`config.mk`:
```
export PLATFORM = ihp-sg13g2
export DESIGN_NAME = acc_control_unit
export DESIGN_NICKNAME = d
export VERILOG_FILES = /design/src/rtl/acc_cu_pkg.sv /design/src/rtl/acc_cu_decode.sv /design/src/rtl/acc_control_unit.sv
export SDC_FILE = /design/constraint.sdc
export NUM_CORES = 1
export LEC_CHECK = 0
export BUFFER_PORTS_ARGS = -buffer_cell sg13g2_buf_2
export CAP_MARGIN = 20
export CORE_MARGIN = 20
export CORE_UTILIZATION = 52
export DETAILED_ROUTE_END_ITERATION = 7
export GPL_TIMING_DRIVEN = 0
export PLACE_DENSITY = 0.86
export SETUP_SLACK_MARGIN = 0.5
export SLEW_MARGIN = 10
export SYNTH_ARGS = -nofsm -noshare
export SYNTH_HDL_FRONTEND = slang
export SYNTH_SLANG_ARGS = --single-unit
```
`constraint.sdc`:
```
create_clock -name clk -period 1.6 [get_ports clk]
set_clock_uncertainty 0.15 [all_clocks]
set_input_delay 0.08 -clock clk [delete_from_list [all_inputs] [get_ports clk]]
set_output_delay 0.08 -clock clk [all_outputs]
set_load 0.03 [all_outputs]
```
`src/rtl/acc_cu_pkg.sv`:
```
// Shared types and encodings for the accumulator control unit.
// Optional feature macro: CALL_RET_EN (enables CALL/RET on opcode E).
package acc_cu_pkg;

  typedef enum logic [1:0] {
    ST_FETCH    = 2'd0,
    ST_EXEC     = 2'd1,
    ST_FETCH_OP = 2'd2,
    ST_HALT     = 2'd3
  } state_t;

  localparam logic [3:0] OP_NOP  = 4'h0;
  localparam logic [3:0] OP_LDI  = 4'h1;
  localparam logic [3:0] OP_LDR  = 4'h2;
  localparam logic [3:0] OP_STR  = 4'h3;
  localparam logic [3:0] OP_ADD  = 4'h4;
  localparam logic [3:0] OP_SUB  = 4'h5;
  localparam logic [3:0] OP_AND  = 4'h6;
  localparam logic [3:0] OP_OR   = 4'h7;
  localparam logic [3:0] OP_XOR  = 4'h8;
  localparam logic [3:0] OP_NOT  = 4'h9;
  localparam logic [3:0] OP_SHR  = 4'hA;
  localparam logic [3:0] OP_JMP  = 4'hB;
  localparam logic [3:0] OP_JZ   = 4'hC;
  localparam logic [3:0] OP_JC   = 4'hD;
  localparam logic [3:0] OP_CALL = 4'hE;
  localparam logic [3:0] OP_HLT  = 4'hF;

  localparam logic [1:0] SEL_IMM = 2'b00;
  localparam logic [1:0] SEL_REG = 2'b01;
  localparam logic [1:0] SEL_ALU = 2'b10;

  localparam logic [2:0] ALU_ADD = 3'd0;
  localparam logic [2:0] ALU_SUB = 3'd1;
  localparam logic [2:0] ALU_AND = 3'd2;
  localparam logic [2:0] ALU_OR  = 3'd3;
  localparam logic [2:0] ALU_XOR = 3'd4;
  localparam logic [2:0] ALU_NOT = 3'd5;
  localparam logic [2:0] ALU_SHR = 3'd6;

  // ALU opcodes are laid out contiguously from OP_ADD, matching the alu_op order.
  function automatic logic [2:0] alu_code(input logic [3:0] op);
    logic [3:0] d;
    d = op - OP_ADD;
    return d[2:0];
  endfunction

endpackage

```
`src/rtl/acc_cu_decode.sv`:
```
// Combinational decode: (state, opcode, flags) -> datapath strobes and next-state hint.
// Optional feature macro: CALL_RET_EN (opcode E decodes as CALL/RET).
module acc_cu_decode
  import acc_cu_pkg::*;
(
  input  state_t     state,
  input  logic [3:0] opcode,
`ifdef CALL_RET_EN
  input  logic       ret_sel,
  output logic       do_ret,
`endif
  input  logic       z,
  input  logic       c,
  output logic [1:0] sel_acc,
  output logic       load_acc,
  output logic       reg_write,
  output logic [2:0] alu_op,
  output logic       flag_we,
  output logic       fetch_req,
  output logic       branch_taken,
  output state_t     exec_next
);

  // Strobes are only non-zero in EXEC; branch decision is evaluated against held ir.
  always_comb begin
    sel_acc      = SEL_IMM;
    load_acc     = 1'b0;
    reg_write    = 1'b0;
    alu_op       = ALU_ADD;
    flag_we      = 1'b0;
    exec_next    = ST_FETCH;
    fetch_req    = (state == ST_FETCH) || (state == ST_FETCH_OP);
    branch_taken = 1'b0;
`ifdef CALL_RET_EN
    do_ret       = 1'b0;
`endif

    case (opcode)
      OP_JMP:  branch_taken = 1'b1;
      OP_JZ:   branch_taken = z;
      OP_JC:   branch_taken = c;
`ifdef CALL_RET_EN
      OP_CALL: branch_taken = ~ret_sel;
`endif
      default: branch_taken = 1'b0;
    endcase

    if (state == ST_EXEC) begin
      case (opcode)
        OP_LDI: begin
          sel_acc  = SEL_IMM;
          load_acc = 1'b1;
        end
        OP_LDR: begin
          sel_acc  = SEL_REG;
          load_acc = 1'b1;
        end
        OP_STR: reg_write = 1'b1;
        OP_ADD, OP_SUB, OP_AND, OP_OR, OP_XOR, OP_NOT, OP_SHR: begin
          sel_acc  = SEL_ALU;
          load_acc = 1'b1;
          alu_op   = alu_code(opcode);
          flag_we  = 1'b1;
        end
        OP_JMP, OP_JZ, OP_JC: exec_next = ST_FETCH_OP;
`ifdef CALL_RET_EN
        OP_CALL: begin
          if (ret_sel) do_ret = 1'b1;
          else         exec_next = ST_FETCH_OP;
        end
`endif
        OP_HLT:  exec_next = ST_HALT;
        default: ;
      endcase
    end
  end

endmodule

```
`src/rtl/acc_control_unit.sv`:
```
// Fetch/execute sequencer for the 8-bit accumulator datapath.
// Optional feature macro: CALL_RET_EN (single-entry CALL/RET on opcode E).
module acc_control_unit
  import acc_cu_pkg::*;
#(
  parameter int ADDR_W = 8,
  parameter int REG_AW = 4
) (
  input  logic              clk,
  input  logic              clb,
  input  logic              run,
  output logic [ADDR_W-1:0] imem_addr,
  output logic              imem_rd,
  input  logic [7:0]        imem_data,
  input  logic              imem_ready,
  output logic [1:0]        SelAcc,
  output logic              LoadAcc,
  output logic [3:0]        Imm,
  output logic [REG_AW-1:0] Reg_addr,
  output logic              RegWrite,
  output logic [2:0]        alu_op,
  input  logic              alu_zero,
  input  logic              alu_carry,
  output logic [ADDR_W-1:0] pc,
  output logic              halted
);

  state_t            state;
  logic [7:0]        ir;
  logic              z_flag;
  logic              c_flag;
  logic [ADDR_W-1:0] pc_inc;
  logic [ADDR_W-1:0] target;

  logic [1:0]        dec_sel;
  logic              dec_load;
  logic              dec_regw;
  logic [2:0]        dec_alu;
  logic              flag_we;
  logic              fetch_req;
  logic              branch_taken;
  state_t            exec_next;

`ifdef CALL_RET_EN
  logic [ADDR_W-1:0] ret_reg;
  logic              do_ret;
`endif

  assign pc_inc = pc + ADDR_W'(1);
  assign target = ADDR_W'(imem_data);

  acc_cu_decode u_decode (
    .state        (state),
    .opcode       (ir[7:4]),
`ifdef CALL_RET_EN
    .ret_sel      (ir[0]),
    .do_ret       (do_ret),
`endif
    .z            (z_flag),
    .c            (c_flag),
    .sel_acc      (dec_sel),
    .load_acc     (dec_load),
    .reg_write    (dec_regw),
    .alu_op       (dec_alu),
    .flag_we      (flag_we),
    .fetch_req    (fetch_req),
    .branch_taken (branch_taken),
    .exec_next    (exec_next)
  );

  // Strobes and fetch request are forced inactive while clb is low, whatever the state.
  assign imem_addr = pc;
  assign imem_rd   = clb & fetch_req;
  assign LoadAcc   = clb & dec_load;
  assign RegWrite  = clb & dec_regw;
  assign SelAcc    = clb ? dec_sel : SEL_IMM;
  assign alu_op    = clb ? dec_alu : ALU_ADD;
  assign Imm       = ir[3:0];
  assign Reg_addr  = ir[REG_AW-1:0];
  assign halted    = (state == ST_HALT);

  // Sequencer: state, PC, instruction register, flags and return register.
  always_ff @(posedge clk) begin
    if (!clb) begin
      state  <= ST_FETCH;
      pc     <= '0;
      ir     <= '0;
      z_flag <= 1'b0;
      c_flag <= 1'b0;
`ifdef CALL_RET_EN
      ret_reg <= '0;
`endif
    end else begin
      case (state)
        ST_FETCH: begin
          if (imem_ready) begin
            ir    <= imem_data;
            pc    <= pc_inc;
            state <= ST_EXEC;
          end
        end
        ST_EXEC: begin
          if (flag_we) begin
            z_flag <= alu_zero;
            c_flag <= alu_carry;
          end
`ifdef CALL_RET_EN
          if (do_ret) pc <= ret_reg;
`endif
          state <= exec_next;
        end
        ST_FETCH_OP: begin
          if (imem_ready) begin
            pc <= branch_taken ? target : pc_inc;
`ifdef CALL_RET_EN
            if (ir[7:4] == OP_CALL) ret_reg <= pc_inc;
`endif
            state <= ST_FETCH;
          end
        end
        ST_HALT: begin
          if (run) state <= ST_FETCH;
        end
        default: state <= ST_FETCH;
      endcase
    end
  end

endmodule

```
`ihp-sg13g2_excerpts/config.mk`:
```
# From ihp-sg13g2/config.mk (excerpt)
# The design's config.mk overrides what is set with ?=.
export DONT_USE_CELLS += \
sg13g2_lgcp_1 \
sg13g2_sighold \
sg13g2_slgcp_1 \
sg13g2_dfrbp_2
export MIN_ROUTING_LAYER    ?= Metal2
export MAX_ROUTING_LAYER    ?= Metal5
```
`ihp-sg13g2_excerpts/tech.lef`:
```
# From ihp-sg13g2/lef/sg13g2_tech.lef (excerpt)
LAYER Metal1
  TYPE ROUTING ;
  DIRECTION HORIZONTAL ;
  PITCH 0.42 ;
  WIDTH 0.16 ;
END Metal1
LAYER Metal2
  TYPE ROUTING ;
  DIRECTION VERTICAL ;
  PITCH 0.48 ;
  WIDTH 0.20 ;
END Metal2
LAYER Metal3
  TYPE ROUTING ;
  DIRECTION HORIZONTAL ;
  PITCH 0.42 ;
  WIDTH 0.20 ;
END Metal3
LAYER Metal4
  TYPE ROUTING ;
  DIRECTION VERTICAL ;
  PITCH 0.48 ;
  WIDTH 0.20 ;
END Metal4
LAYER Metal5
  TYPE ROUTING ;
  DIRECTION HORIZONTAL ;
  PITCH 0.42 ;
  WIDTH 0.20 ;
END Metal5
# From ihp-sg13g2/lef/sg13g2_stdcell.lef (excerpt)
SITE CoreSite
  CLASS CORE ;
  SIZE 0.48 BY 3.78 ;
END CoreSite
```
`ihp-sg13g2_excerpts/setRC.tcl`:
```
# From ihp-sg13g2/setRC.tcl (excerpt)
# Resistance in kohm and capacitance in pF, per um of wire. Final timing uses extracted values instead.
set_layer_rc -layer Metal2 -resistance 2.53519E-03 -capacitance 1.69121E-04
set_layer_rc -layer Metal3 -resistance 1.54329E-03 -capacitance 1.82832E-04
set_layer_rc -layer Metal4 -resistance 6.31424E-04 -capacitance 1.66454E-04
set_layer_rc -layer Metal5 -resistance 6.84051E-04 -capacitance 8.57431E-05
set_wire_rc -signal -resistance 2.07259E-03 -capacitance 1.73072E-04
set_wire_rc -clock -resistance 2.48603E-03 -capacitance 1.44812E-04
```
`ihp-sg13g2_excerpts/cells.lib`:
```
/* Parts of the Liberty data used for synthesis and timing (excerpt, values as in the source).
   Cells: for some kinds of gate, the type with the most instances after synthesis of the first run.
   Some cells of the worst setup path after layout of the first run are included. Some of that
   path's arcs have their delay table, in full. Further tables are examples, with their first few
   index points only. Other cells, attributes and tables are omitted. */
/* ihp-sg13g2/lib/sg13g2_stdcell_typ_1p20V_25C.lib */
library (sg13g2_stdcell_typ_1p20V_25C) {
  delay_model : table_lookup;
  capacitive_load_unit (1,pf);
  leakage_power_unit : "1pW";
  time_unit : "1ns";
  voltage_unit : "1V";
  nom_temperature : 25;
  nom_voltage : 1.2;
  operating_conditions (sg13g2_stdcell_typ_1p20V_25C) {
    process : 1;
    temperature : 25;
    voltage : 1.2;
  }
  power_lut_template (POWER_7x7ds1) {
    variable_1 : input_transition_time;
    variable_2 : total_output_net_capacitance;
  }
  lu_table_template (TIMING_DELAY_7x7ds1) {
    variable_1 : input_net_transition;
    variable_2 : total_output_net_capacitance;
  }
  power_lut_template (passive_POWER_7x1ds1) {
    variable_1 : input_transition_time;
  }
  cell (sg13g2_a21oi_1) {
    area : 9.072;
    cell_leakage_power : 114.477;
    pin (Y) {
      direction : "output";
      function : "!((A1*A2)+B1)";
      internal_power () {
        related_pin : "B1";
        rise_power (POWER_7x7ds1) {
          index_1 ("0.0186, 0.0966, 0.174");
          index_2 ("0.001, 0.0234");
          values ( \
            "0.00220478, 0.00264468", \
            "0.00214634, 0.00240001", \
            "0.00229774, 0.00232475" \
          );
        }
      }
    }
    pin (A1) {
      direction : "input";
      capacitance : 0.00301392;
      rise_capacitance : 0.00298592;
      fall_capacitance : 0.00304192;
    }
    pin (A2) {
      direction : "input";
      capacitance : 0.00304949;
      rise_capacitance : 0.00309582;
      fall_capacitance : 0.00300316;
    }
    pin (B1) {
      direction : "input";
      capacitance : 0.00287829;
      rise_capacitance : 0.0029488;
      fall_capacitance : 0.00280779;
    }
  }
  cell (sg13g2_and2_1) {
    area : 9.072;
    cell_leakage_power : 137.61;
    pin (X) {
      direction : "output";
      function : "(A*B)";
    }
    pin (A) {
      direction : "input";
      capacitance : 0.00254256;
      rise_capacitance : 0.00254437;
      fall_capacitance : 0.00254074;
    }
    pin (B) {
      direction : "input";
      capacitance : 0.00253612;
      rise_capacitance : 0.0025895;
      fall_capacitance : 0.00248274;
    }
  }
  cell (sg13g2_buf_1) {
    area : 7.2576;
    cell_leakage_power : 110.317;
    pin (X) {
      direction : "output";
      function : "A";
    }
    pin (A) {
      direction : "input";
      capacitance : 0.00226339;
      rise_capacitance : 0.00229273;
      fall_capacitance : 0.00223405;
    }
  }
  cell (sg13g2_buf_8) {
    area : 23.5872;
    pin (X) {
      direction : "output";
      function : "A";
      timing () {
        related_pin : "A";
        timing_sense : positive_unate;
        timing_type : combinational;
        cell_rise (TIMING_DELAY_7x7ds1) {
          index_1 ("0.0186, 0.0966, 0.174, 0.3294, 0.6408, 1.263, 2.5074");
          index_2 ("0.001, 0.1872, 0.312, 0.5184, 0.864, 1.44, 2.4");
          values ( \
            "0.0558704, 0.128711, 0.172578, 0.244419, 0.365035, 0.565099, 0.898737", \
            "0.0936785, 0.167695, 0.211413, 0.283443, 0.403843, 0.604508, 0.938082", \
            "0.118276, 0.194256, 0.23788, 0.309986, 0.430223, 0.630608, 0.964049", \
            "0.153844, 0.234287, 0.277558, 0.348997, 0.468887, 0.668695, 1.00243", \
            "0.202884, 0.292883, 0.335451, 0.406911, 0.526009, 0.725633, 1.05896", \
            "0.269509, 0.377137, 0.419155, 0.489546, 0.608051, 0.806617, 1.13888", \
            "0.359444, 0.487487, 0.536873, 0.606497, 0.725066, 0.923544, 1.25452" \
          );
        }
      }
    }
    pin (A) {
      direction : "input";
      capacitance : 0.00856578;
      rise_capacitance : 0.00870885;
      fall_capacitance : 0.00842272;
    }
  }
  cell (sg13g2_dfrbpq_1) {
    area : 48.9888;
    cell_leakage_power : 510.516;
    pin (Q) {
      direction : "output";
      function : "IQ";
    }
    pin (CLK) {
      direction : "input";
      capacitance : 0.00276968;
      rise_capacitance : 0.00296935;
      fall_capacitance : 0.00253673;
      internal_power () {
        rise_power (passive_POWER_7x1ds1) {
          index_1 ("0.0186, 0.0966");
          values ( \
            "0.0110468, 0.0106605" \
          );
        }
      }
    }
    pin (D) {
      direction : "input";
      capacitance : 0.00141962;
      rise_capacitance : 0.00140953;
      fall_capacitance : 0.00142972;
    }
    pin (RESET_B) {
      direction : "input";
      capacitance : 0.00508666;
      rise_capacitance : 0.00509659;
      fall_capacitance : 0.00507838;
    }
    ff (IQ,IQN) {
      clear : "RESET_B'";
      clocked_on : "CLK";
      next_state : "D";
    }
  }
  cell (sg13g2_nand2_1) {
    area : 7.2576;
    cell_leakage_power : 81.2456;
    pin (Y) {
      direction : "output";
      function : "!(A*B)";
    }
    pin (A) {
      direction : "input";
      capacitance : 0.00288593;
      rise_capacitance : 0.00292764;
      fall_capacitance : 0.00284422;
    }
    pin (B) {
      direction : "input";
      capacitance : 0.00297812;
      rise_capacitance : 0.00309603;
      fall_capacitance : 0.0028602;
    }
  }
  cell (sg13g2_nand2_2) {
    area : 10.8864;
    pin (Y) {
      direction : "output";
      function : "!(A*B)";
      timing () {
        related_pin : "A";
        timing_sense : negative_unate;
        timing_type : combinational;
        cell_rise (TIMING_DELAY_7x7ds1) {
          index_1 ("0.0186, 0.0966, 0.174, 0.3294, 0.6408, 1.263, 2.5074");
          index_2 ("0.001, 0.0468, 0.078, 0.1296, 0.216, 0.36, 0.6");
          values ( \
            "0.0204448, 0.0866931, 0.130066, 0.201709, 0.321519, 0.521535, 0.854174", \
            "0.0389719, 0.129352, 0.17423, 0.246253, 0.366263, 0.566894, 0.898911", \
            "0.0479238, 0.162963, 0.213153, 0.287989, 0.408361, 0.608127, 0.94122", \
            "0.0586559, 0.215349, 0.278572, 0.365618, 0.493871, 0.696396, 1.0294", \
            "0.0700427, 0.290943, 0.376267, 0.490198, 0.644725, 0.866484, 1.20814", \
            "0.0791267, 0.387389, 0.510154, 0.665455, 0.870482, 1.14542, 1.53377", \
            "0.0791996, 0.503868, 0.678895, 0.90381, 1.19155, 1.56492, 2.05927" \
          );
        }
      }
    }
    pin (A) {
      direction : "input";
      capacitance : 0.00559162;
      rise_capacitance : 0.00568422;
      fall_capacitance : 0.00549903;
    }
    pin (B) {
      direction : "input";
      capacitance : 0.00571313;
      rise_capacitance : 0.00595231;
      fall_capacitance : 0.00547395;
    }
  }
}
```
# [Use of the excerpt's cells after synthesis of the first run]
[synth_cell_usage] cell="a21oi_1" n=22 total_area_um2=199.6
[synth_cell_usage] cell="dfrbpq_1" n=20 total_area_um2=979.8
[synth_cell_usage] cell="buf_1" n=20 total_area_um2=145.2
[synth_cell_usage] cell="nand2_1" n=17 total_area_um2=123.4
[synth_cell_usage] cell="and2_1" n=16 total_area_um2=145.2
[synth_cell_usage] cell="buf_8" n=3 total_area_um2=70.8
[synth_cell_usage] cell="nand2_2" n=1 total_area_um2=10.9
[synth_cell_usage] cell="types not in the excerpt (23)" n=73 total_area_um2=714.6
[synth_cell_usage] cell="total" n=172 total_area_um2=2389.3

# [Worst setup path after layout of the first run, arc by arc]
# Loads are pin plus wire capacitance. Wire resistance can move a delay away from a plain table lookup.
[layout_launch] path_kind="register -> register" launch_clock_arrival_ns=0.1992
[layout_path_arcs] cell="dfrbpq_1" arc="CLK -> Q" edges="rise -> fall" wire_delay_in_ns=0.0000 in_slew_ns=0.0664 load_cap_pF=0.0142 arc_delay_ns=0.2096
[layout_path_arcs] cell="buf_8" arc="A -> X" edges="fall -> fall" wire_delay_in_ns=0.0002 in_slew_ns=0.0518 load_cap_pF=0.0262 arc_delay_ns=0.0876
[layout_path_arcs] cell="buf_16" arc="A -> X" edges="fall -> fall" wire_delay_in_ns=0.0007 in_slew_ns=0.0259 load_cap_pF=0.0153 arc_delay_ns=0.0691
[layout_path_arcs] cell="nand2_2" arc="A -> Y" edges="fall -> rise" wire_delay_in_ns=0.0004 in_slew_ns=0.0191 load_cap_pF=0.0137 arc_delay_ns=0.0389
[layout_path_arcs] cell="nand3b_1" arc="B -> Y" edges="rise -> fall" wire_delay_in_ns=0.0001 in_slew_ns=0.0499 load_cap_pF=0.0089 arc_delay_ns=0.1156
[layout_path_arcs] cell="a21oi_2" arc="A2 -> Y" edges="fall -> rise" wire_delay_in_ns=0.0001 in_slew_ns=0.0986 load_cap_pF=0.0120 arc_delay_ns=0.1127
[layout_path_arcs] cell="buf_2" arc="A -> X" edges="rise -> rise" wire_delay_in_ns=0.0002 in_slew_ns=0.0782 load_cap_pF=0.0068 arc_delay_ns=0.0936
[layout_path_arcs] cell="buf_2" arc="A -> X" edges="rise -> rise" wire_delay_in_ns=0.0001 in_slew_ns=0.0280 load_cap_pF=0.0048 arc_delay_ns=0.0664
[layout_path_arcs] cell="buf_1" arc="A -> X" edges="rise -> rise" wire_delay_in_ns=0.0001 in_slew_ns=0.0223 load_cap_pF=0.0085 arc_delay_ns=0.0731
[layout_path_arcs] cell="buf_2" arc="A -> X" edges="rise -> rise" wire_delay_in_ns=0.0002 in_slew_ns=0.0431 load_cap_pF=0.0126 arc_delay_ns=0.0857
[layout_path_arcs] cell="buf_8" arc="A -> X" edges="rise -> rise" wire_delay_in_ns=0.0002 in_slew_ns=0.0371 load_cap_pF=0.0274 arc_delay_ns=0.0751
[layout_path_arcs] cell="nand2_2" arc="B -> Y" edges="rise -> fall" wire_delay_in_ns=0.0005 in_slew_ns=0.0272 load_cap_pF=0.0070 arc_delay_ns=0.0494
[layout_path_arcs] cell="a21oi_2" arc="A2 -> Y" edges="fall -> rise" wire_delay_in_ns=0.0001 in_slew_ns=0.0338 load_cap_pF=0.0053 arc_delay_ns=0.0692
[layout_capture] arrival_time_ns=1.3481 t_required_ns=1.5382 slack_ns=0.1901

==> impl_metrics.tcl, run 1 <==
set metrics [dict create \
    status "finished clean" \
    flow.area_growth_from_synthesis_pct 61.7 \
    share_clk_of_total_power_pct 17.8 \
    transition_time_at_the_pin_with_the_least_slew_margin_ns 0.196 \
    final.period_utilization_pct 88.1 \
    synth_flop_cell "sg13g2_dfrbpq_1" \
    first_global_vias 1516 \
    crit_path_most_repeated_cell "sg13g2_buf_2" \
    internal_power_mw 0.890 \
    drt-vias-per-instance 5.95 \
    cts_inserted_buffers 5 \
    ir_worst_vdd_mv 4.24 \
    path_class "reg -> reg" \
    drt_first_iter_violations 190 \
    rows 17 \
    cts-htree-levels 2 \
    cp-end-kind "register" \
    final_layout_size_suffix_gt1_share_pct 35.1 \
    core_utilization_of_the_finished_layout_pct 89.5 \
    hold-path-endpoint "imem_addr[6]$_SDFFE_PN0P_" \
    placeableCoreArea_um2 4320 \
    timing.critical_path.max_delay_family "buffers and inverters" \
    startpoint_type "register" \
    grt_antenna_before_repair 0 \
    worst-r2r-cell-count 12 \
    drv_fanout 0 \
    place_congestion 0.517 \
    wire_per_inst_um 27.2 \
    p_leak_nw 71.1 \
    cp_slowest_stage_delay_ns 0.21 \
    final-setup-viol-count 0 \
    critical_path.max_fanout 4 \
    source_to_sink_clock_delay_at_the_later_pin_of_the_worst_skew_pair_ns 0.20 \
    worstPathArrival_ns 1.35 \
    power_density_nw_per_um2 294 \
    initial_standard_cell_utilization_of_the_core_pct 55.3 \
    shortest_period_the_worst_path_allows_ns 1.41 \
    sequential_cell_fraction_of_total_power_pct 62.7 \
    synthDistinctLibCells 30 \
    design_power_total_mw 1.14 \
    detailed_place_hpwl_um 4400 \
    totalNegativeSetupSlack_ns 0 \
    place.detailed.instances 247 \
    grt_usage_pct 8.01 \
    metal4_wirelength_um 961 \
    timing.rr.end "z_flag$_SDFFE_PN0P_" \
    clock_sinks 20 \
    finalHoldViolCount 0 \
    ys_warn_count 1 \
    nets 309 \
    slew_violations 0 \
    routed-via-count 1760 \
    cp_data_required_time_ns 1.54 \
    final-instance-count-excl-fill 296 \
    switchingPower_mw 0.246 \
    grt_first_pass_wirelength_um 9980 \
    fraction_of_power_spent_switching_nets_pct 21.7 \
    detail_route.first_pass.iterations 4 \
    synthCells 172 \
    crit-reg2reg-launch "ir[4]$_SDFFE_PN0P_" \
    detail_route.wirelength_um 8060 \
    register_cell_area_after_layout_um2 994 \
    maxCapViolations 0 \
    multi_input_comb_area_um2 1220 \
    tritoncts "built" \
    clock_tree.buffer_depth 2 \
    clock_pin_slew_on_the_worst_setup_and_hold_paths_ns 0.07 \
    hp-class "in -> reg" \
    slowest_stage "sg13g2_dfrbpq_1" \
    die_w_um 108 \
    reg2reg_slack_ns 0.19 \
    antenna_cells_inserted 0 \
    achievable-frequency_mhz 709 \
    crit_path_cell_trace "buf_8, buf_16, nand2_2, nand3b_1, a21oi_2, buf_2, buf_2, buf_1, buf_2, buf_8, nand2_2, a21oi_2" \
    setup_repair_after_global_routing_missed_its_margin "true" \
    crit_buf_inv 7 \
    gr-total-overflow 0 \
    wl_metal3_um 3180 \
    synth_sequential_area_ratio_pct 41.0 \
    placement.io_buffers 46 \
    netlist_area_um2 2390 \
    filler_cells 132 \
    hold_depth 4 \
    detail_route.wirelength.metal2_um 3910 \
    max-slew-margin-rel_pct 92.2 \
    clock-root-buffer "sg13g2_buf_2" \
    die_h_um 108 \
    io_pins 47 \
    synth-seq-cells 20 \
    tapcell_cnt 0 \
    combinational_group_share_of_total_power_pct 19.6 \
    design.die.area_um2 11600 \
    grt_start_max_net_pins 9 \
    post_synth.cell_area_avg_um2 13.9 \
    drt_drc_violations_left 0 \
    hold_path_startpoint "clb" \
    route.antenna.remaining_nets 0 \
]
-- layer usage --
layer / GRT usage (%) / part of all wire, % / up-vias
Metal5: 0 / 0.12 / -
Metal4: 0.0862 / 12 / 2
Metal3: 10.8 / 39 / 139
Metal2: 22.8 / 49 / 801
Metal1: - / - / 818
-- layout by cell type, fill, tap and decap left out, drive strengths merged, types with 7 or more instances in the layout --
master       instances
buf                116
o21ai               16
dlygate4sd3         12
tiehi               20
a21oi               24
and2                16
nor3                 7
nor2                 9
a22oi                7
nand2               18
dfrbpq              20
-- flip-flops by register name, summed over array words and instances, names as in the netlist --
signal and count:
imem_addr 8, ir 8, state 2, c_flag 1, z_flag 1
-- metrics by stage --
| stage | setup WS [ns] | hold WS [ns] | area [µm²] |
|---|---|---|---|
| detailed placement | 0.213 | 0.113 | 3040 |
| floorplan | 0.473 | 0.0171 | 2550 |
| finish | 0.190 | 0.0726 | 3860 |
| global route | 0.126 | 0.0425 | 3860 |
| global placement | 0.361 | 0.105 | 2970 |
| CTS | 0.285 | 0.0205 | 3690 |
-- worst min-delay path, delay by kind of cell --
| family | cells | cell delay, ns |
|---|---|---|
| buffers and inverters | 3 | 0.25 |
| AO/OA/AOI/OAI | 1 | 0.05 |
-- power by group through the flow --
stage          logic [mW]  registers, mW  clock network (mW)
2_1_floorplan      0.0914          0.724                   0
3_3_place_gp        0.139          0.723                   0
3_5_place_dp        0.147          0.723                   0
4_1_cts             0.193          0.711               0.200
5_1_grt             0.237          0.711               0.224
6_report            0.222          0.712               0.202
-- what timing repair did --
action / CTS / global route
setup buffers: 21 / 8
hold buffers: 12 / 0
hold endpoints to repair: 13 / 0
resized for setup: 43 / 20
endpoints found under the setup margin: 26 / 28
pin swaps: 13 / 14
-- cells in the mapped netlist (2+ instances only) --
library cell | instances | share of area [%]
sg13g2_a21o_1 | 2 | 1.1
sg13g2_a21oi_1 | 22 | 8.4
sg13g2_a21oi_2 | 2 | 1.2
sg13g2_a22oi_1 | 7 | 3.2
sg13g2_and2_1 | 16 | 6.1
sg13g2_buf_1 | 20 | 6.1
sg13g2_buf_8 | 3 | 3.0
sg13g2_dfrbpq_1 | 20 | 41
sg13g2_inv_1 | 5 | 1.1
sg13g2_nand2_1 | 17 | 5.2
sg13g2_nand2b_1 | 5 | 1.9
sg13g2_nand3_1 | 4 | 1.5
sg13g2_nand3b_1 | 2 | 1.1
sg13g2_nor2_1 | 8 | 2.4
sg13g2_nor2b_1 | 3 | 1.1
sg13g2_nor3_1 | 7 | 2.7
sg13g2_o21ai_1 | 16 | 6.1
-- worst max-delay path by stage --
stage	to	depth (start not counted)	slack, ns	start
after CTS	alu_op[1]	8	0.29	ir[4]$_SDFFE_PN0P_
final	z_flag$_SDFFE_PN0P_	12	0.19	ir[4]$_SDFFE_PN0P_
after detailed placement	imem_addr[0]$_SDFFE_PN0P_	7	0.21	ir[4]$_SDFFE_PN0P_
after floorplan	imem_addr[0]$_SDFFE_PN0P_	5	0.47	ir[6]$_SDFFE_PN0P_
after global placement	imem_addr[0]$_SDFFE_PN0P_	5	0.36	ir[6]$_SDFFE_PN0P_
after global routing	c_flag$_SDFFE_PN0P_	12	0.13	ir[4]$_SDFFE_PN0P_
-- final cells by class --
cell class	instances	share of cell area, %
Clock buffer	8	1.74
Multi-Input combinational cell	122	31.6
Tie cell	20	3.76
Buffer	24	6.01
Inverter	5	0.845
Timing Repair Buffer	97	30.3
Sequential cell	20	25.7
-- kinds of logic (layout without fill, tap and decap cells) --
logic type,after synthesis,in the layout,synth area share [%]
flip-flops,20,20,41.0
multiplexers,1,1,0.759
AO/OA/AOI/OAI,49,49,19.9
buffers and inverters,29,134,10.8
AND/OR/NAND/NOR,70,70,26.0
other,1,20,0.304
XOR/XNOR,2,2,1.22
No activity file was read; power rests on OpenSTA's default activity.
==> run 2: changes to the inputs <==
--- a/config.mk
+++ b/config.mk
@@ -10,8 +10,9 @@
 export CORE_MARGIN = 20
 export CORE_UTILIZATION = 52
 export DETAILED_ROUTE_END_ITERATION = 7
+export GPL_ROUTABILITY_DRIVEN = 0
 export GPL_TIMING_DRIVEN = 0
-export PLACE_DENSITY = 0.86
+export PLACE_DENSITY = 0.81
 export SETUP_SLACK_MARGIN = 0.5
 export SLEW_MARGIN = 10
 export SYNTH_ARGS = -nofsm -noshare
==> run 2 against run 1 <==
Against the previous run:
- first-iteration DRC count grew 13%
- count of clock-buffer cells in the layout unchanged
- critical endpoint is now c_flag$_SDFFE_PN0P_
- register-to-register slack about the same
==> impl_metrics.tcl, run 2 (synthesized netlist as in run 1, its figures left out) <==
set metrics [dict create \
    maxCapViolations 0 \
    cp_slowest_stage_delay_ns 0.21 \
    shortest_period_the_worst_path_allows_ns 1.40 \
    hp-class "in -> reg" \
    multi_input_comb_area_um2 1220 \
    achievable-frequency_mhz 712 \
    drv_fanout 0 \
    initial_standard_cell_utilization_of_the_core_pct 55.3 \
    route.antenna.remaining_nets 0 \
    setup_repair_after_global_routing_missed_its_margin "true" \
    slew_violations 0 \
    drt-vias-per-instance 6.32 \
    final_layout_size_suffix_gt1_share_pct 35.4 \
    worstPathArrival_ns 1.36 \
    reg2reg_slack_ns 0.20 \
    grt_start_max_net_pins 9 \
    clock_pin_slew_on_the_worst_setup_and_hold_paths_ns 0.08 \
    drt_first_iter_violations 214 \
    placeableCoreArea_um2 4320 \
    totalNegativeSetupSlack_ns 0 \
    clock_sinks 20 \
    register_cell_area_after_layout_um2 996 \
    grt_first_pass_wirelength_um 11600 \
    detailed_place_hpwl_um 4660 \
    ir_worst_vdd_mv 2.77 \
    worst-r2r-cell-count 12 \
    rows 17 \
    first_global_vias 1676 \
    hold_depth 4 \
    p_leak_nw 73.3 \
    timing.rr.end "c_flag$_SDFFE_PN0P_" \
    startpoint_type "register" \
    status "finished clean" \
    final.period_utilization_pct 87.7 \
    path_class "reg -> reg" \
    placed_cell_area_um2 3040 \
    crit_end "c_flag$_SDFFE_PN0P_" \
    cp_data_required_time_ns 1.55 \
    crit_path_cell_trace "buf_8, buf_16, nand2_2, nand3b_1, a21oi_2, buf_1, buf_1, buf_1, buf_2, buf_8, nand2b_1, a21oi_2" \
    critical_path.startpoint "ir[4]$_SDFFE_PN0P_" \
    drt_drc_violations_left 0 \
    cts-htree-levels 2 \
    clock-root-buffer "sg13g2_buf_2" \
    grt_antenna_before_repair 0 \
    power_density_nw_per_um2 294 \
    grt_usage_pct 9.57 \
    die_w_um 108 \
    detail_route.first_pass.iterations 4 \
    crit_path_most_repeated_cell "sg13g2_buf_1" \
    gr-total-overflow 0 \
    filler_cells 111 \
    design.die.area_um2 11600 \
    die_h_um 108 \
    mostFrequentLayoutCells "sg13g2_buf_2, sg13g2_buf_1, sg13g2_tiehi, sg13g2_a21oi_1, sg13g2_buf_8" \
    tritoncts "built" \
    placement.io_buffers 46 \
    cts_inserted_buffers 5 \
    io_pins 47 \
    routed-via-count 1876 \
    critical_path.max_fanout 4 \
    wire_per_inst_um 30.2 \
    slowest_stage "sg13g2_dfrbpq_2" \
    tapcell_cnt 0 \
    detail_route.wirelength_um 8970 \
    final_design_area_no_fill_um2 3900 \
    transition_time_at_the_pin_with_the_least_slew_margin_ns 0.221 \
    clock_tree.buffer_depth 2 \
    antenna_cells_inserted 0 \
    flow.area_growth_from_synthesis_pct 63.1 \
    nets 310 \
    finalHoldViolCount 0 \
    layout_commonest_cell "sg13g2_buf_2" \
    cp-end-kind "register" \
    source_to_sink_clock_delay_at_the_later_pin_of_the_worst_skew_pair_ns 0.21 \
    crit-reg2reg-launch "ir[4]$_SDFFE_PN0P_" \
    max-slew-margin-rel_pct 91.2 \
    final-setup-viol-count 0 \
]
-- run 2: how the worst min path moves through the flow --
| stage | endpoint | startpoint |
|---|---|---|
| after floorplan | imem_addr[5]$_SDFFE_PN0P_ | clb |
| after global placement | c_flag$_SDFFE_PN0P_ | alu_carry |
| after detailed placement | imem_addr[5]$_SDFFE_PN0P_ | clb |
| after CTS | imem_addr[7]$_SDFFE_PN0P_ | clb |
| after global routing | imem_addr[7]$_SDFFE_PN0P_ | clb |
| final | imem_addr[7]$_SDFFE_PN0P_ | clb |
-- run 2: report_power, final --
part	internal [mW]	total (mW)	switching, mW
sequential	0.697	0.713	0.0165
combinational	0.108	0.225	0.117
clock	0.0834	0.209	0.125
-- run 2: per-stage QoR --
step	hold WS (ns)	power [mW]	std cells	util [%]	worst slack, ns
2_1_floorplan	0.0171	0.816	191	-	0.473
3_3_place_gp	0.102	0.861	237	68.8	0.371
3_5_place_dp	0.108	0.873	247	70.5	0.201
4_1_cts	0.0201	1.11	293	86.3	0.262
5_1_grt	0.0560	1.18	297	90.3	0.136
6_report	0.0661	1.15	297	90.3	0.196
-- run 2: critical path: cells and delay by family (launching register included) --
kind,cells,cell delay (ns)
compound gates,2,0.17
buf+inv,7,0.54
simple gates,3,0.22
flops,1,0.21
-- run 2: routing by layer --
layer	track usage (%)	vias to the layer above	wire (µm)
Metal5	0	-	43
Metal4	1.51	7	1440
Metal3	12.0	179	3470
Metal2	27.0	874	4020
Metal1	-	816	-
-- run 2: cell type report --
class	instances	share of cell area, %
Multi-Input combinational cell	122	31.2
Clock buffer	8	1.72
Timing Repair Buffer	98	31.1
Buffer	24	5.96
Tie cell	20	3.72
Sequential cell	20	25.6
Inverter	5	0.745
-- run 2: repair_timing --
item,CTS,global route
hold endpoints to repair,12,0
setup buffers,26,4
gates resized for setup,40,25
hold buffers,12,0
endpoints found under the setup margin,26,28
pin swaps,13,14
==> run 3: changes to the inputs <==
==> constraint.sdc (replaced) <==
create_clock -name clk -period 1.5 [get_ports clk]
set_clock_uncertainty 0.15 [all_clocks]
set_input_delay 0.075 -clock clk [delete_from_list [all_inputs] [get_ports clk]]
set_output_delay 0.075 -clock clk [all_outputs]
set_load 0.03 [all_outputs]
==> run 3 against run 2 <==
Against the previous run:
- register-to-register slack got worse by 0.11 ns
- core utilization increased by 0.55 points
- die area unchanged
- flip-flop and latch count unchanged
- largest cell class unchanged
- non-clock buffer count decreased by 1
- first-iteration DRC count decreased by 13%
- power increased by 7.4%
- clock power increased by 7%
- largest power group unchanged
- sequential power increased by 6.5%
- critical path depth decreased by 4
==> impl_metrics.tcl, run 3 (synthesized netlist as in run 1, its figures left out) <==
set metrics [dict create \
    clock_pin_slew_on_the_worst_setup_and_hold_paths_ns 0.08 \
    worstPathArrival_ns 1.21 \
    die_h_um 108 \
    status "finished clean" \
    hp-class "in -> reg" \
    placement.io_buffers 46 \
    wl_metal3_um 3270 \
    timing.rr.end "z_flag$_SDFFE_PN0P_" \
    share_clk_of_total_power_pct 18.2 \
    power_density_nw_per_um2 314 \
    routed-via-count 1823 \
    crit-reg2reg-launch "ir[4]$_SDFFE_PN0P_" \
    startpoint_type "register" \
    grt_util_metal2_pct 26.8 \
    grtUsagemetal3_pct 11.8 \
    source_to_sink_clock_delay_at_the_later_pin_of_the_worst_skew_pair_ns 0.22 \
    place.detailed.instances 247 \
    first_global_vias 1682 \
    cp-end-kind "output pin" \
    metal4_wirelength_um 1270 \
    totalNegativeSetupSlack_ns 0 \
    fin_hold_ws_ns 0.0585 \
    design_power_total_mw 1.23 \
    internal_power_mw 0.955 \
    p_leak_nw 72.0 \
    design.die.area_um2 11600 \
    final_layout_size_suffix_gt1_share_pct 38.2 \
    timing.critical_path.max_delay_family "simple AND/OR/NAND/NOR gates" \
    cp_data_required_time_ns 1.27 \
    io_pins 47 \
    maxCapViolations 0 \
    clock-root-buffer "sg13g2_buf_2" \
    gr-total-overflow 0 \
    tritoncts "built" \
    antenna_cells_inserted 0 \
    die_w_um 108 \
    critical_path.startpoint "ir[4]$_SDFFE_PN0P_" \
    hold_depth 4 \
    worst-r2r-cell-count 12 \
    mostFrequentLayoutCells "sg13g2_buf_2, sg13g2_buf_1, sg13g2_tiehi, sg13g2_buf_8, sg13g2_o21ai_1" \
    hold-path-endpoint "ir[5]$_SDFFE_PN0P_" \
    core_utilization_of_the_finished_layout_pct 90.8 \
    tapcell_cnt 0 \
    crit_buf_inv 3 \
    slowest_stage "sg13g2_dfrbpq_2" \
    grt_start_max_net_pins 9 \
    cp_slowest_stage_delay_ns 0.21 \
    setup_repair_after_global_routing_missed_its_margin "true" \
    reg2reg_slack_ns 0.09 \
    critical_path.max_fanout 4 \
    max-slew-margin-rel_pct 92.0 \
    grt_usage_pct 9.44 \
    final-setup-viol-count 0 \
    final.period_utilization_pct 95.6 \
    final-instance-count-excl-fill 296 \
    hold_path_startpoint "clb" \
    combinational_group_share_of_total_power_pct 20.2 \
    crit_path_cell_trace "buf_8, buf_16, nand2_2, nand3b_1, a21oi_2, and2_2, and2_2, buf_8" \
    flow.area_growth_from_synthesis_pct 64.1 \
    transition_time_at_the_pin_with_the_least_slew_margin_ns 0.202 \
    drt-vias-per-instance 6.16 \
    rows 17 \
    switchingPower_mw 0.277 \
    layout_commonest_cell "sg13g2_buf_2" \
    slew_violations 0 \
    fraction_of_power_spent_switching_nets_pct 22.5 \
    shortest_period_the_worst_path_allows_ns 1.43 \
    nets 309 \
    placeableCoreArea_um2 4320 \
    path_class "reg -> out" \
    route.antenna.remaining_nets 0 \
    cts-htree-levels 2 \
    sequential_cell_fraction_of_total_power_pct 61.6 \
    drv_fanout 0 \
    wire_per_inst_um 29.4 \
    grt_first_pass_wirelength_um 11500 \
    cts_inserted_buffers 5 \
    grt_antenna_before_repair 0 \
    clock_sinks 20 \
    drt_drc_violations_left 0 \
    detail_route.wirelength_um 8720 \
    detailed_place_hpwl_um 4770 \
    globalRoutemetal4Util_pct 1.38 \
    drt_first_iter_violations 187 \
    detail_route.wirelength.metal2_um 4120 \
    achievable-frequency_mhz 697 \
    ir_worst_vdd_mv 4.01 \
    finalHoldViolCount 0 \
    grt-busiest-layer "Metal2" \
    initial_standard_cell_utilization_of_the_core_pct 55.3 \
    detail_route.first_pass.iterations 4 \
    clock_tree.buffer_depth 2 \
]
[run 3: metal layers]
layer	share of wire, %	vias up
Metal5	0.59	-
Metal4	15	9
Metal3	38	170
Metal2	47	832
Metal1	-	812
[run 3: final cells by class]
type / count / area (µm²)
timing repair buffer: 97 / 1210
multi-input combinational: 122 / 1240
inverter: 5 / 32.7
clock buffer: 8 / 67.1
sequential: 20 / 996
fill: 110 / 397
buffer: 24 / 232
tie: 20 / 145
[run 3: power by group through the flow]
stage               Sequential, mW  Combinational [mW]  Clock, mW
CTS                          0.758               0.211      0.215
global placement             0.771               0.149          0
floorplan                    0.773              0.0979          0
global route                 0.760               0.262      0.244
finish                       0.759               0.249      0.224
detailed placement           0.772               0.159          0
[run 3: through the flow]
step	area (µm²)	worst slack, ns
2_1_floorplan	2560	0.373
3_3_place_gp	2980	0.269
3_5_place_dp	3050	0.0382
4_1_cts	3730	0.187
5_1_grt	3920	0.0266
6_report	3920	0.0657
[run 3: timing repair]
| item | in CTS | in global routing |
|---|---|---|
| pin swaps | 13 | 13 |
| endpoints found under the hold margin | 13 | 0 |
| gates resized for setup | 44 | 27 |
| setup buffers | 22 | 7 |
| setup endpoints to repair | 28 | 29 |
| hold buffers | 12 | 0 |
[run 3: how the worst max path moves through the flow]
stage,end,slack (ns),depth (start not counted)
after floorplan,imem_addr[0]$_SDFFE_PN0P_,0.37,5
after global placement,imem_addr[0]$_SDFFE_PN0P_,0.27,5
after detailed placement,imem_addr[0]$_SDFFE_PN0P_,0.04,8
after CTS,alu_op[1],0.19,8
after global routing,alu_op[0],0.03,8
final,alu_op[0],0.07,8
[run 3: worst register-to-register path, stage by stage (launching register included)]
cell and delay, ns:
sg13g2_dfrbpq_2 0.21, sg13g2_buf_8 0.08, sg13g2_buf_16 0.07, sg13g2_nand2_2 0.03
sg13g2_nand3b_1 0.12, sg13g2_a21oi_2 0.11, sg13g2_buf_1 0.10, sg13g2_buf_1 0.07
sg13g2_buf_1 0.08, sg13g2_buf_2 0.08, sg13g2_buf_8 0.07, sg13g2_nand2_2 0.06
sg13g2_a21oi_2 0.07
